$ cat config.mk
export PLATFORM = ihp-sg13g2
export DESIGN_NAME = nand_bus_seq_flat
export DESIGN_NICKNAME = d
export VERILOG_FILES = /design/src/rtl/nand_bus_if.sv /design/src/rtl/nand_bus_seq.sv /design/src/flat_wrapper.sv
export SDC_FILE = /design/constraint.sdc
export NUM_CORES = 1
export LEC_CHECK = 0
export BUFFER_PORTS_ARGS = -buffer_cell sg13g2_buf_2
export CAP_MARGIN = 40
export CORE_MARGIN = 20
export CORE_UTILIZATION = 44
export DETAILED_ROUTE_END_ITERATION = 16
export HOLD_SLACK_MARGIN = 0.03
export PLACE_DENSITY = 0.67
export SLEW_MARGIN = 15
export SYNTH_ARGS = -nofsm -noshare
export SYNTH_HDL_FRONTEND = slang
export SYNTH_SLANG_ARGS = --single-unit
$ cat constraint.sdc
create_clock -name clk -period 3.9 [get_ports clk]
set_clock_uncertainty 0.1 [all_clocks]
set_input_delay 0.195 -clock clk [delete_from_list [all_inputs] [get_ports clk]]
set_output_delay 0.195 -clock clk [all_outputs]
set_load 0.005 [all_outputs]
$ cat src/rtl/nand_bus_if.sv
// Pin and queue bundle between the NAND bus sequencer and its core / flash neighbours.
// The master side is the sequencer; the slave side is whatever feeds it and the flash dies.
interface nand_bus_if #(
    parameter int NUM_CE = 4,
    parameter int DW     = 8
);
    logic [31:0]       instr;
    logic              instr_valid;
    logic              instr_ready;
    logic [DW-1:0]     wr_data;
    logic              wr_valid;
    logic              wr_ready;
    logic [DW-1:0]     rd_data;
    logic              rd_valid;
    logic              rd_full;
    logic [NUM_CE-1:0] ce_n;
    logic              cle;
    logic              ale;
    logic              we_n;
    logic              re_n;
    logic              wp_n;
    logic [NUM_CE-1:0] rb_n;
    logic [DW-1:0]     dq_out;
    logic              dq_oe;
    logic [DW-1:0]     dq_in;
    logic              busy;
    logic              err_illegal;
    logic              err_timeout;

    modport master (
        input  instr, instr_valid, wr_data, wr_valid, rd_full, rb_n, dq_in,
        output instr_ready, wr_ready, rd_data, rd_valid, ce_n, cle, ale, we_n, re_n,
               wp_n, dq_out, dq_oe, busy, err_illegal, err_timeout
    );

    modport slave (
        output instr, instr_valid, wr_data, wr_valid, rd_full, rb_n, dq_in,
        input  instr_ready, wr_ready, rd_data, rd_valid, ce_n, cle, ale, we_n, re_n,
               wp_n, dq_out, dq_oe, busy, err_illegal, err_timeout
    );
endinterface

$ cat src/rtl/nand_bus_seq.sv
// NAND bus sequencer: pops 32-bit instructions and drives ONFI-style pins for NUM_CE dies,
// with programmable strobe timing, stream stalls and R/B wait with timeout.
module nand_bus_seq #(
    parameter int NUM_CE     = 4,
    parameter int DW         = 8,
    parameter int REP_W      = 8,
    parameter int T_LO       = 2,
    parameter int T_HI       = 2,
    parameter int T_WB       = 8,
    parameter int RB_TIMEOUT = 65535
) (
    input logic        clk,
    input logic        rst,
    nand_bus_if.master bus
);
    localparam int TMAX = (T_LO > T_HI) ? T_LO : T_HI;
    localparam int TW   = $clog2(TMAX + 1);
    localparam int RBW  = $clog2(T_WB + RB_TIMEOUT + 2);
    localparam logic [RBW-1:0] WB_END = RBW'(T_WB);
    localparam logic [RBW-1:0] TO_END = RBW'(T_WB + RB_TIMEOUT);

    localparam logic [3:0] OP_STANDBY = 4'd0;
    localparam logic [3:0] OP_IDLE    = 4'd1;
    localparam logic [3:0] OP_CMD     = 4'd2;
    localparam logic [3:0] OP_ADDR    = 4'd3;
    localparam logic [3:0] OP_DIN     = 4'd4;
    localparam logic [3:0] OP_DOUT    = 4'd5;
    localparam logic [3:0] OP_WP_ON   = 4'd6;
    localparam logic [3:0] OP_WP_OFF  = 4'd7;
    localparam logic [3:0] OP_WAIT_RB = 4'd8;

    typedef enum logic [2:0] {FETCH, SETUP, LO, HI, STALL, RB} state_t;

    typedef struct packed {
        logic [3:0]       ce;
        logic [REP_W-1:0] rep;
        logic [3:0]       op;
    } instr_t;

    instr_t            dec;
    logic [NUM_CE-1:0] ce_in_oh;
    logic              ce_ok;
    logic              unused_instr;

    state_t            state_q, state_d;
    logic [3:0]        op_q, op_d;
    logic [NUM_CE-1:0] ce_oh_q, ce_oh_d;
    logic [REP_W-1:0]  rep_q, rep_d;
    logic [TW-1:0]     tmr_q, tmr_d;
    logic [RBW-1:0]    rb_cnt_q, rb_cnt_d;
    logic [NUM_CE-1:0] ce_n_q, ce_n_d;
    logic              cle_q, cle_d, ale_q, ale_d;
    logic              we_n_q, we_n_d, re_n_q, re_n_d, wp_n_q, wp_n_d;
    logic [DW-1:0]     dq_out_q, dq_out_d, rd_data_q, rd_data_d;
    logic              dq_oe_q, dq_oe_d, rd_valid_q, rd_valid_d;
    logic              err_ill_q, err_ill_d, err_to_q, err_to_d;
    logic [NUM_CE-1:0] rb_s1, rb_s2;

    logic instr_ready_c, wr_ready_c, lo_req, is_wr, can_go, rb_sel;

    assign dec          = '{ce: bus.instr[19:16], rep: bus.instr[4 +: REP_W], op: bus.instr[3:0]};
    assign unused_instr = ^bus.instr;

    always_comb begin
        ce_in_oh = '0;
        for (int i = 0; i < NUM_CE; i++) ce_in_oh[i] = (dec.ce == 4'(i));
    end
    // The full 4-bit ce field must land on an existing die.
    assign ce_ok  = |ce_in_oh;

    assign is_wr  = (op_q == OP_CMD) || (op_q == OP_ADDR) || (op_q == OP_DIN);
    assign can_go = is_wr ? bus.wr_valid : !bus.rd_full;
    assign rb_sel = |(rb_s2 & ce_oh_q);

    always_comb begin
        state_d       = state_q;
        op_d          = op_q;
        ce_oh_d       = ce_oh_q;
        rep_d         = rep_q;
        tmr_d         = tmr_q;
        rb_cnt_d      = rb_cnt_q;
        ce_n_d        = ce_n_q;
        cle_d         = cle_q;
        ale_d         = ale_q;
        we_n_d        = we_n_q;
        re_n_d        = re_n_q;
        wp_n_d        = wp_n_q;
        dq_out_d      = dq_out_q;
        dq_oe_d       = dq_oe_q;
        rd_data_d     = rd_data_q;
        rd_valid_d    = 1'b0;
        err_ill_d     = err_ill_q;
        err_to_d      = err_to_q;
        instr_ready_c = 1'b0;
        wr_ready_c    = 1'b0;
        lo_req        = 1'b0;

        case (state_q)
            FETCH: begin
                if (bus.instr_valid) begin
                    instr_ready_c = 1'b1;
                    op_d          = dec.op;
                    case (dec.op)
                        OP_STANDBY: ce_n_d = '1;
                        OP_WP_ON:   wp_n_d = 1'b0;
                        OP_WP_OFF:  wp_n_d = 1'b1;
                        OP_IDLE: begin
                            if (ce_ok) begin
                                ce_n_d  = ~ce_in_oh;
                                ce_oh_d = ce_in_oh;
                            end else err_ill_d = 1'b1;
                        end
                        OP_CMD, OP_ADDR, OP_DIN, OP_DOUT: begin
                            if (ce_ok) begin
                                ce_n_d  = ~ce_in_oh;
                                ce_oh_d = ce_in_oh;
                                rep_d   = dec.rep;
                                cle_d   = (dec.op == OP_CMD);
                                ale_d   = (dec.op == OP_ADDR);
                                dq_oe_d = (dec.op != OP_DOUT);
                                state_d = SETUP;
                            end else err_ill_d = 1'b1;
                        end
                        OP_WAIT_RB: begin
                            if (ce_ok) begin
                                ce_n_d   = ~ce_in_oh;
                                ce_oh_d  = ce_in_oh;
                                rb_cnt_d = '0;
                                state_d  = RB;
                            end else err_ill_d = 1'b1;
                        end
                        default: err_ill_d = 1'b1;
                    endcase
                end
            end
            SETUP, STALL: lo_req = 1'b1;
            LO: begin
                if (tmr_q == '0) begin
                    state_d = HI;
                    tmr_d   = TW'(T_HI - 1);
                    we_n_d  = 1'b1;
                    re_n_d  = 1'b1;
                    if (op_q == OP_DOUT) begin
                        rd_data_d  = bus.dq_in;
                        rd_valid_d = 1'b1;
                    end
                end else tmr_d = tmr_q - TW'(1);
            end
            HI: begin
                if (tmr_q != '0) tmr_d = tmr_q - TW'(1);
                else if (rep_q == '0) begin
                    state_d = FETCH;
                    cle_d   = 1'b0;
                    ale_d   = 1'b0;
                    dq_oe_d = 1'b0;
                end else begin
                    rep_d  = rep_q - REP_W'(1);
                    lo_req = 1'b1;
                end
            end
            RB: begin
                // R/B is only trusted once the T_WB window after the command has passed.
                if (rb_cnt_q >= WB_END && rb_sel) state_d = FETCH;
                else if (rb_cnt_q >= TO_END) begin
                    err_to_d = 1'b1;
                    state_d  = FETCH;
                end else rb_cnt_d = rb_cnt_q + RBW'(1);
            end
            default: state_d = FETCH;
        endcase

        // Shared entry into a byte cycle from SETUP, STALL or back-to-back from HI.
        if (lo_req) begin
            if (can_go) begin
                state_d = LO;
                tmr_d   = TW'(T_LO - 1);
                if (is_wr) begin
                    we_n_d     = 1'b0;
                    wr_ready_c = 1'b1;
                    dq_out_d   = bus.wr_data;
                end else re_n_d = 1'b0;
            end else state_d = STALL;
        end
    end

    always_ff @(posedge clk) begin
        rb_s1 <= bus.rb_n;
        rb_s2 <= rb_s1;
        if (rst) begin
            state_q    <= FETCH;
            op_q       <= OP_STANDBY;
            ce_oh_q    <= '0;
            rep_q      <= '0;
            tmr_q      <= '0;
            rb_cnt_q   <= '0;
            ce_n_q     <= '1;
            cle_q      <= 1'b0;
            ale_q      <= 1'b0;
            we_n_q     <= 1'b1;
            re_n_q     <= 1'b1;
            wp_n_q     <= 1'b0;
            dq_out_q   <= '0;
            dq_oe_q    <= 1'b0;
            rd_data_q  <= '0;
            rd_valid_q <= 1'b0;
            err_ill_q  <= 1'b0;
            err_to_q   <= 1'b0;
        end else begin
            state_q    <= state_d;
            op_q       <= op_d;
            ce_oh_q    <= ce_oh_d;
            rep_q      <= rep_d;
            tmr_q      <= tmr_d;
            rb_cnt_q   <= rb_cnt_d;
            ce_n_q     <= ce_n_d;
            cle_q      <= cle_d;
            ale_q      <= ale_d;
            we_n_q     <= we_n_d;
            re_n_q     <= re_n_d;
            wp_n_q     <= wp_n_d;
            dq_out_q   <= dq_out_d;
            dq_oe_q    <= dq_oe_d;
            rd_data_q  <= rd_data_d;
            rd_valid_q <= rd_valid_d;
            err_ill_q  <= err_ill_d;
            err_to_q   <= err_to_d;
        end
    end

    assign bus.instr_ready = instr_ready_c & ~rst;
    assign bus.wr_ready    = wr_ready_c & ~rst;
    assign bus.rd_data     = rd_data_q;
    assign bus.rd_valid    = rd_valid_q;
    assign bus.ce_n        = ce_n_q;
    assign bus.cle         = cle_q;
    assign bus.ale         = ale_q;
    assign bus.we_n        = we_n_q;
    assign bus.re_n        = re_n_q;
    assign bus.wp_n        = wp_n_q;
    assign bus.dq_out      = dq_out_q;
    assign bus.dq_oe       = dq_oe_q;
    assign bus.busy        = (state_q != FETCH);
    assign bus.err_illegal = err_ill_q;
    assign bus.err_timeout = err_to_q;
endmodule

$ cat src/flat_wrapper.sv
// flat-port wrapper written by rule: the top's interface ports become plain ports
module nand_bus_seq_flat 
#(
    parameter int NUM_CE     = 4,
    parameter int DW         = 8,
    parameter int REP_W      = 8,
    parameter int T_LO       = 2,
    parameter int T_HI       = 2,
    parameter int T_WB       = 8,
    parameter int RB_TIMEOUT = 65535
)
  (clk, rst, bus_instr, bus_instr_valid, bus_wr_data, bus_wr_valid, bus_rd_full, bus_rb_n, bus_dq_in, bus_instr_ready, bus_wr_ready, bus_rd_data, bus_rd_valid, bus_ce_n, bus_cle, bus_ale, bus_we_n, bus_re_n, bus_wp_n, bus_dq_out, bus_dq_oe, bus_busy, bus_err_illegal, bus_err_timeout);
  nand_bus_if #(.NUM_CE(NUM_CE), .DW(DW)) bus_i ();
  input logic clk;
  input logic rst;
  input wire logic [$bits(bus_i.instr)-1:0] bus_instr;
  input wire logic [$bits(bus_i.instr_valid)-1:0] bus_instr_valid;
  input wire logic [$bits(bus_i.wr_data)-1:0] bus_wr_data;
  input wire logic [$bits(bus_i.wr_valid)-1:0] bus_wr_valid;
  input wire logic [$bits(bus_i.rd_full)-1:0] bus_rd_full;
  input wire logic [$bits(bus_i.rb_n)-1:0] bus_rb_n;
  input wire logic [$bits(bus_i.dq_in)-1:0] bus_dq_in;
  output wire logic [$bits(bus_i.instr_ready)-1:0] bus_instr_ready;
  output wire logic [$bits(bus_i.wr_ready)-1:0] bus_wr_ready;
  output wire logic [$bits(bus_i.rd_data)-1:0] bus_rd_data;
  output wire logic [$bits(bus_i.rd_valid)-1:0] bus_rd_valid;
  output wire logic [$bits(bus_i.ce_n)-1:0] bus_ce_n;
  output wire logic [$bits(bus_i.cle)-1:0] bus_cle;
  output wire logic [$bits(bus_i.ale)-1:0] bus_ale;
  output wire logic [$bits(bus_i.we_n)-1:0] bus_we_n;
  output wire logic [$bits(bus_i.re_n)-1:0] bus_re_n;
  output wire logic [$bits(bus_i.wp_n)-1:0] bus_wp_n;
  output wire logic [$bits(bus_i.dq_out)-1:0] bus_dq_out;
  output wire logic [$bits(bus_i.dq_oe)-1:0] bus_dq_oe;
  output wire logic [$bits(bus_i.busy)-1:0] bus_busy;
  output wire logic [$bits(bus_i.err_illegal)-1:0] bus_err_illegal;
  output wire logic [$bits(bus_i.err_timeout)-1:0] bus_err_timeout;
  assign bus_i.instr = bus_instr;
  assign bus_i.instr_valid = bus_instr_valid;
  assign bus_i.wr_data = bus_wr_data;
  assign bus_i.wr_valid = bus_wr_valid;
  assign bus_i.rd_full = bus_rd_full;
  assign bus_i.rb_n = bus_rb_n;
  assign bus_i.dq_in = bus_dq_in;
  assign bus_instr_ready = bus_i.instr_ready;
  assign bus_wr_ready = bus_i.wr_ready;
  assign bus_rd_data = bus_i.rd_data;
  assign bus_rd_valid = bus_i.rd_valid;
  assign bus_ce_n = bus_i.ce_n;
  assign bus_cle = bus_i.cle;
  assign bus_ale = bus_i.ale;
  assign bus_we_n = bus_i.we_n;
  assign bus_re_n = bus_i.re_n;
  assign bus_wp_n = bus_i.wp_n;
  assign bus_dq_out = bus_i.dq_out;
  assign bus_dq_oe = bus_i.dq_oe;
  assign bus_busy = bus_i.busy;
  assign bus_err_illegal = bus_i.err_illegal;
  assign bus_err_timeout = bus_i.err_timeout;
  nand_bus_seq #(.NUM_CE(NUM_CE), .DW(DW), .REP_W(REP_W), .T_LO(T_LO), .T_HI(T_HI), .T_WB(T_WB), .RB_TIMEOUT(RB_TIMEOUT)) u_core (.clk(clk), .rst(rst), .bus(bus_i));
endmodule
== After elaboration in Yosys (flattened, before gate mapping) ==
Cells that the tools add are included.
Storage, ports and cells
  flip-flop bits (word level): 75
  logic and storage cells: 177
  bits of input ports: 57
  output and inout bits: 32
Cells by class
  bitwise operators: 9
  eq/ne operators: 41
  order comparisons: 2
  $add $sub $neg: 3
  mux-type cells: 68
  reductions and logical operators: 34
Operator list (count)
  two-way mux 17 bit: 5
  two-way mux 8 bit: 5
  one-hot mux 17 bit (2 select lines): 1
  two-way mux 1 bit: 31
  two-way mux 3 bit: 10
  == test 4 x 2 -> 1 bit (second input constant): 6
  == test 4 x 3 -> 1 bit (second input constant): 6
  AND reduction 6 bit: 3
  adder 17 x 1 -> 17 bit (second input constant): 1
  greater-or-equal comparator 17 bit (second input constant): 1
  greater-or-equal comparator 17 x 4 -> 1 bit (second input constant): 1
  != test 2 bit (second input constant): 8
  one-hot mux 8 bit (2 select lines): 1
  one-hot mux 3 bit (5 select lines): 1
  one-hot mux 1 bit (2 select lines): 6
  AND reduction 3 bit: 4
  AND reduction 4 bit: 3
  OR reduction 4 bit: 3
  nonzero test 2 bit: 5
  AND reduction 9 bit: 1
  == test 4 x 1 -> 1 bit (second input constant): 2
  logical NOT 4 bit: 2
  logical NOT 8 bit: 1
  two-way mux 2 bit: 4
  other kinds (30): 46

== Depth between registers and ports, before layout ==
  depth after elaboration: 7
  mapped depth: 9
  mapped depth without buffers: 7

== Worst setup path after synthesis ==
Ideal clock, no wire load.
  path kind: reg2reg
  start: register u_core.rb_cnt_q[4]
  end: register u_core.rb_cnt_q[2]
  setup time: 0.124 ns
  path buffers: 1
  arrival: 1.168 ns
  path slack: 2.508 ns
  cell stages (with the launch flop): 8
  cells stage by stage: dfrbpq_1 nor4_1 nand4_1 or4_1 and3_1 buf_4 or3_1 a21oi_1
Between the ends
  word-level cells in the longest chain between the ends: 4
  elaborated cells between the ends (all ways): 6
  classes of those cells: order compare: 2; eq/ne: 2; reduce/logical: 2
RTL lines
  start, declared: line nand_bus_seq.sv:50  | logic [RBW-1:0] rb_cnt_q, rb_cnt_d;
  start signal, assigned: line nand_bus_seq.sv:214  | rb_cnt_q <= rb_cnt_d;
  greater-or-equal comparator 17 x 4 -> 1 bit: line nand_bus_seq.sv:163  | if (rb_cnt_q >= WB_END && rb_sel) state_d = FETCH;
  logical AND 1 bit: line nand_bus_seq.sv:163
  != test 2 bit (no source line)
  AND reduction 6 bit (no source line) (*)
Mark *: on every way between the ends. The rest lies on a longest branch, timed or not.
A chain may end at the register's enable or synchronous reset.

== Worst setup path in the final report ==
  start: register u_core.state_q[2]
  end: output bus_wr_ready
Between the ends
  word-level cells in the longest chain between the ends: 5
  elaborated cells between the ends (all ways): 7
  classes of those cells: eq/ne: 3; mux: 2; bitwise: 1; reduce/logical: 1
RTL lines
  start, declared: line nand_bus_seq.sv:45  | state_t state_q, state_d;
  start signal, assigned: line nand_bus_seq.sv:209  | state_q <= state_d;
  == test 3 x 1 -> 1 bit or == test 3 bit (tied branches): line nand_bus_seq.sv:98  | case (state_q)
  OR reduction 2 bit: line nand_bus_seq.sv:98
  one-hot mux 1 bit (2 select lines) (*): line nand_bus_seq.sv:98
  two-way mux 1 bit (*): line nand_bus_seq.sv:173  | if (lo_req) begin
  bitwise AND 1 bit (*): line nand_bus_seq.sv:231  | assign bus.wr_ready = wr_ready_c & ~rst;
  end, declared: line flat_wrapper.sv:24  | output wire logic [$bits(bus_i.wr_ready)-1:0] bus_wr_ready;
Marks and branches as above.

==> results.toml <==
[outcome]
status = "complete, but fails checks"
violations = "fanout limit"

[power]
sw_frac_of_total_pct = 20.3
cellPowerDensity_nw_per_um2 = 213
intPower_uw = 1530
power_uw = 1920
power_switching_uw = 391
comb_power_share_pct = 15.1
seqPwrFrac_pct = 58.2
p_leak_uw = 0.433
pwr-share-clk_pct = 26.8
peakVddDrop_mv = 3.49

[layout]
fin_nets = 671
synthToLayoutAreaGrowth_pct = 29.7
multi_input_area_um2 = 3030
drive_gt1_share_pct = 15.9
antenna_cells = 0
fill_cells = 813
seqCellArea_um2 = 3670
finalNonFillerCells = 617

[yosys]
synth_seq_cells = 75
syn_area_um2 = 6950
yosysWarnings = 1
synthCells = 417
synth_cell_type_count = 36
ys.flop_type = "dfrbpq_1"
ys_seq_area_share_pct = 52.9
yosys-top-cells-area = "dfrbpq_1 (53%), a21oi_1 (6.0%), mux2_1 (4.7%), nand2_1 (4.5%), o21ai_1 (4.2%)"
synth_area_per_cell_um2 = 16.7
netlist.area_leader.share_pct = 52.9
yosys.area.top_type = "dfrbpq_1"

[grt]
grt_max_degree = 17
grt_pass1_wl_mm = 20.8
grt_overflow = 0
grt_pass1_vias = 3426
antenna_found_initial = 0
grt.total_usage_pct = 6.48

[detailed_routing]
ant_nets = 0
post-route-drc-count = 0
vias = 3246
first_pass_iters = 4
wl_per_cell_um = 20.6
drtIter0Drc = 159
drt-total-wl_mm = 12.7
viasPerCell = 5.26

[timing]
timing.final.crit_share_pct = 50.9
fmax_mhz = 504
fin_setup_tns_ns = 0
hold_viol_final = 0
tightest_slew_ns = 0.301
maxSlewViolCount = 0
min_period_ns = 1.98
slew_headroom_pct = 88.0
grt_setup_unrepaired = "no"
worst_slack_ns = 1.92
drv_fanout = 1
setup_violations = 0

[worst_setup_path]
crit_path_end_kind = "primary output"
timing.rr.start = "u_core.state_q[0]$_SDFFE_PP0P_"
r2r_setup_slack_ns = 2.13
r2r-end = "u_core.rb_cnt_q[12]$_SDFFE_PP0P_"
r2r_cells = 10
crit_arrival_ns = 1.69
crit_path_start = "u_core.state_q[2]$_SDFFE_PP0P_"
startpoint_type = "flip-flop"
worstSetupPathType = "flip-flop to primary output"
cp_max_fo = 8
critPathRequiredTime_ns = 3.61
endpoint = "bus_wr_ready"

[die]
taps = 0
die_h_um = 166
die-area_um2 = 27400
io_pins = 89
die_x_um = 166
fp.coreArea_um2 = 15200
initial_core_util_pct = 45.8
rows = 32

[clocking]
clk_latency_ns = 0.33
post-cts-setup-buffers = 0
h-tree-depth = 4
clk_pin_slew_ns = 0.03
root_buffer = "buf_4"
clockBufferDepth = 2
cts_buffers = 17
cts_tree = "done"
clock-sinks = 75

[placement]
post-dp-hpwl_mm = 9.74
dpl.cell_count = 567
place_congestion = 0.548
pre_cts_ws_ns = 2.09
port-buffer-count = 72

[flow_run]
cap_violations = 0

[hold_path]
hp-class = "primary input to flip-flop"
## power groups by stage
stage	registers (uW)	logic [uW]	clock network (uW)
floorplan	1120	201	0
global placement	1130	268	0
detailed placement	1130	272	0
CTS	1120	289	530
global route	1120	323	563
finish	1120	290	515
## area by class of cell
class	count	area share [%]
repair buffers	118	13.8
clock inverters	5	0.302
multi-input cells	308	33.6
tie cells	75	6.04
flip-flops and latches	75	40.8
clock buffers	17	4.35
inverters	19	1.17
## cells in the final DEF, fill, tap and decap left out, drive strengths merged
master / count
a221oi: 2
a22oi: 7
a21oi: 48
or4: 4
and3: 3
or2: 5
nand3b: 8
nand4: 8
xor2: 2
xnor2: 2
nand2b: 18
nand2: 44
dlygate4sd3: 28
o21ai: 32
tiehi: 75
nor3: 13
or3: 3
a21o: 3
mux2: 18
nand3: 12
dfrbpq: 75
buf: 107
and2: 23
nor4: 8
nor2b: 4
inv: 24
and4: 3
nor2: 38
## synthesized netlist by cell type, drive strengths merged, types with 4 or more instances
cell type  instances
nor3              13
mux2              18
o21ai             32
buf               14
nand2             44
nand3b             8
nand2b            18
nor2              38
or2                5
a21oi             48
or4                4
nor4               8
nand3             12
nor2b              4
nand4              8
inv               19
a22oi              7
and2              23
dfrbpq            75
## metal layers
metal	global-route usage (%)	vias to the layer above	wire length, um	part of all wire [%]
Metal2	16.9	1379	7270	57
Metal5	0	-	5	0.039
Metal4	0	2	180	1.4
Metal3	9.89	31	5250	41
Metal1	-	1834	-	-
## sequential cells by signal (all words and copies together) (netlist names)
name	flops
u_core.bus.ale	1
u_core.bus.ce_n	4
u_core.bus.cle	1
u_core.bus.dq_oe	1
u_core.bus.dq_out	8
u_core.bus.err_illegal	1
u_core.bus.err_timeout	1
u_core.bus.rd_data	8
u_core.bus.rd_valid	1
u_core.bus.re_n	1
u_core.bus.we_n	1
u_core.bus.wp_n	1
u_core.ce_oh_q	4
u_core.op_q	4
u_core.rb_cnt_q	17
u_core.rb_s1	4
u_core.rb_s2	4
u_core.rep_q	8
u_core.state_q	3
u_core.tmr_q	2
## cells by family (layout without fill, tap and decap cells)
kind of cell	after synthesis	after routing	share of synthesized area [%]
buf+inv	33	159	3.40
other cells	1	75	0.104
xor+xnor	4	4	0.836
compound gates	92	92	12.7
mux	18	18	4.70
flops	75	75	52.9
simple gates	194	194	25.4
## repair_timing
action / in CTS / in global routing
endpoints found under the hold margin: 30 / 2
hold buffers: 26 / 2
resized for setup: 0 / 0
## critical path, cell delays in order (launching register included)
cell and delay [ns]:
dfrbpq_1 0.22, nand2b_1 0.14, nor4_1 0.24, a22oi_1 0.20, nor3_2 0.16, buf_1 0.19
and2_1 0.13, buf_2 0.08
## through the flow
step	area, um2	hold WS [ns]	util, %
finish	9010	0.0530	59.5
global route	9010	0.0367	59.5
CTS	8980	0.0326	59.3
detailed placement	8140	0.0870	53.7
global placement	8140	0.0845	53.7
floorplan	7480	0.0836	-
## how the worst min path moves through the flow
stage	startpoint	to	slack [ns]	cells after the start
floorplan	u_core.rb_s1[0]$_DFF_P_	u_core.rb_s2[0]$_DFF_P_	0.08	0
global placement	u_core.rb_s1[1]$_DFF_P_	u_core.rb_s2[1]$_DFF_P_	0.08	0
detailed placement	u_core.rb_s1[0]$_DFF_P_	u_core.rb_s2[0]$_DFF_P_	0.09	0
CTS	bus_dq_in[5]	u_core.bus.rd_data[5]$_SDFFE_PP0P_	0.03	3
global route	bus_instr[8]	u_core.rep_q[4]$_SDFFE_PP0P_	0.04	4
finish	bus_rd_full	u_core.bus.re_n$_SDFF_PP1_	0.05	4
(Power assumes the default switching activity.)
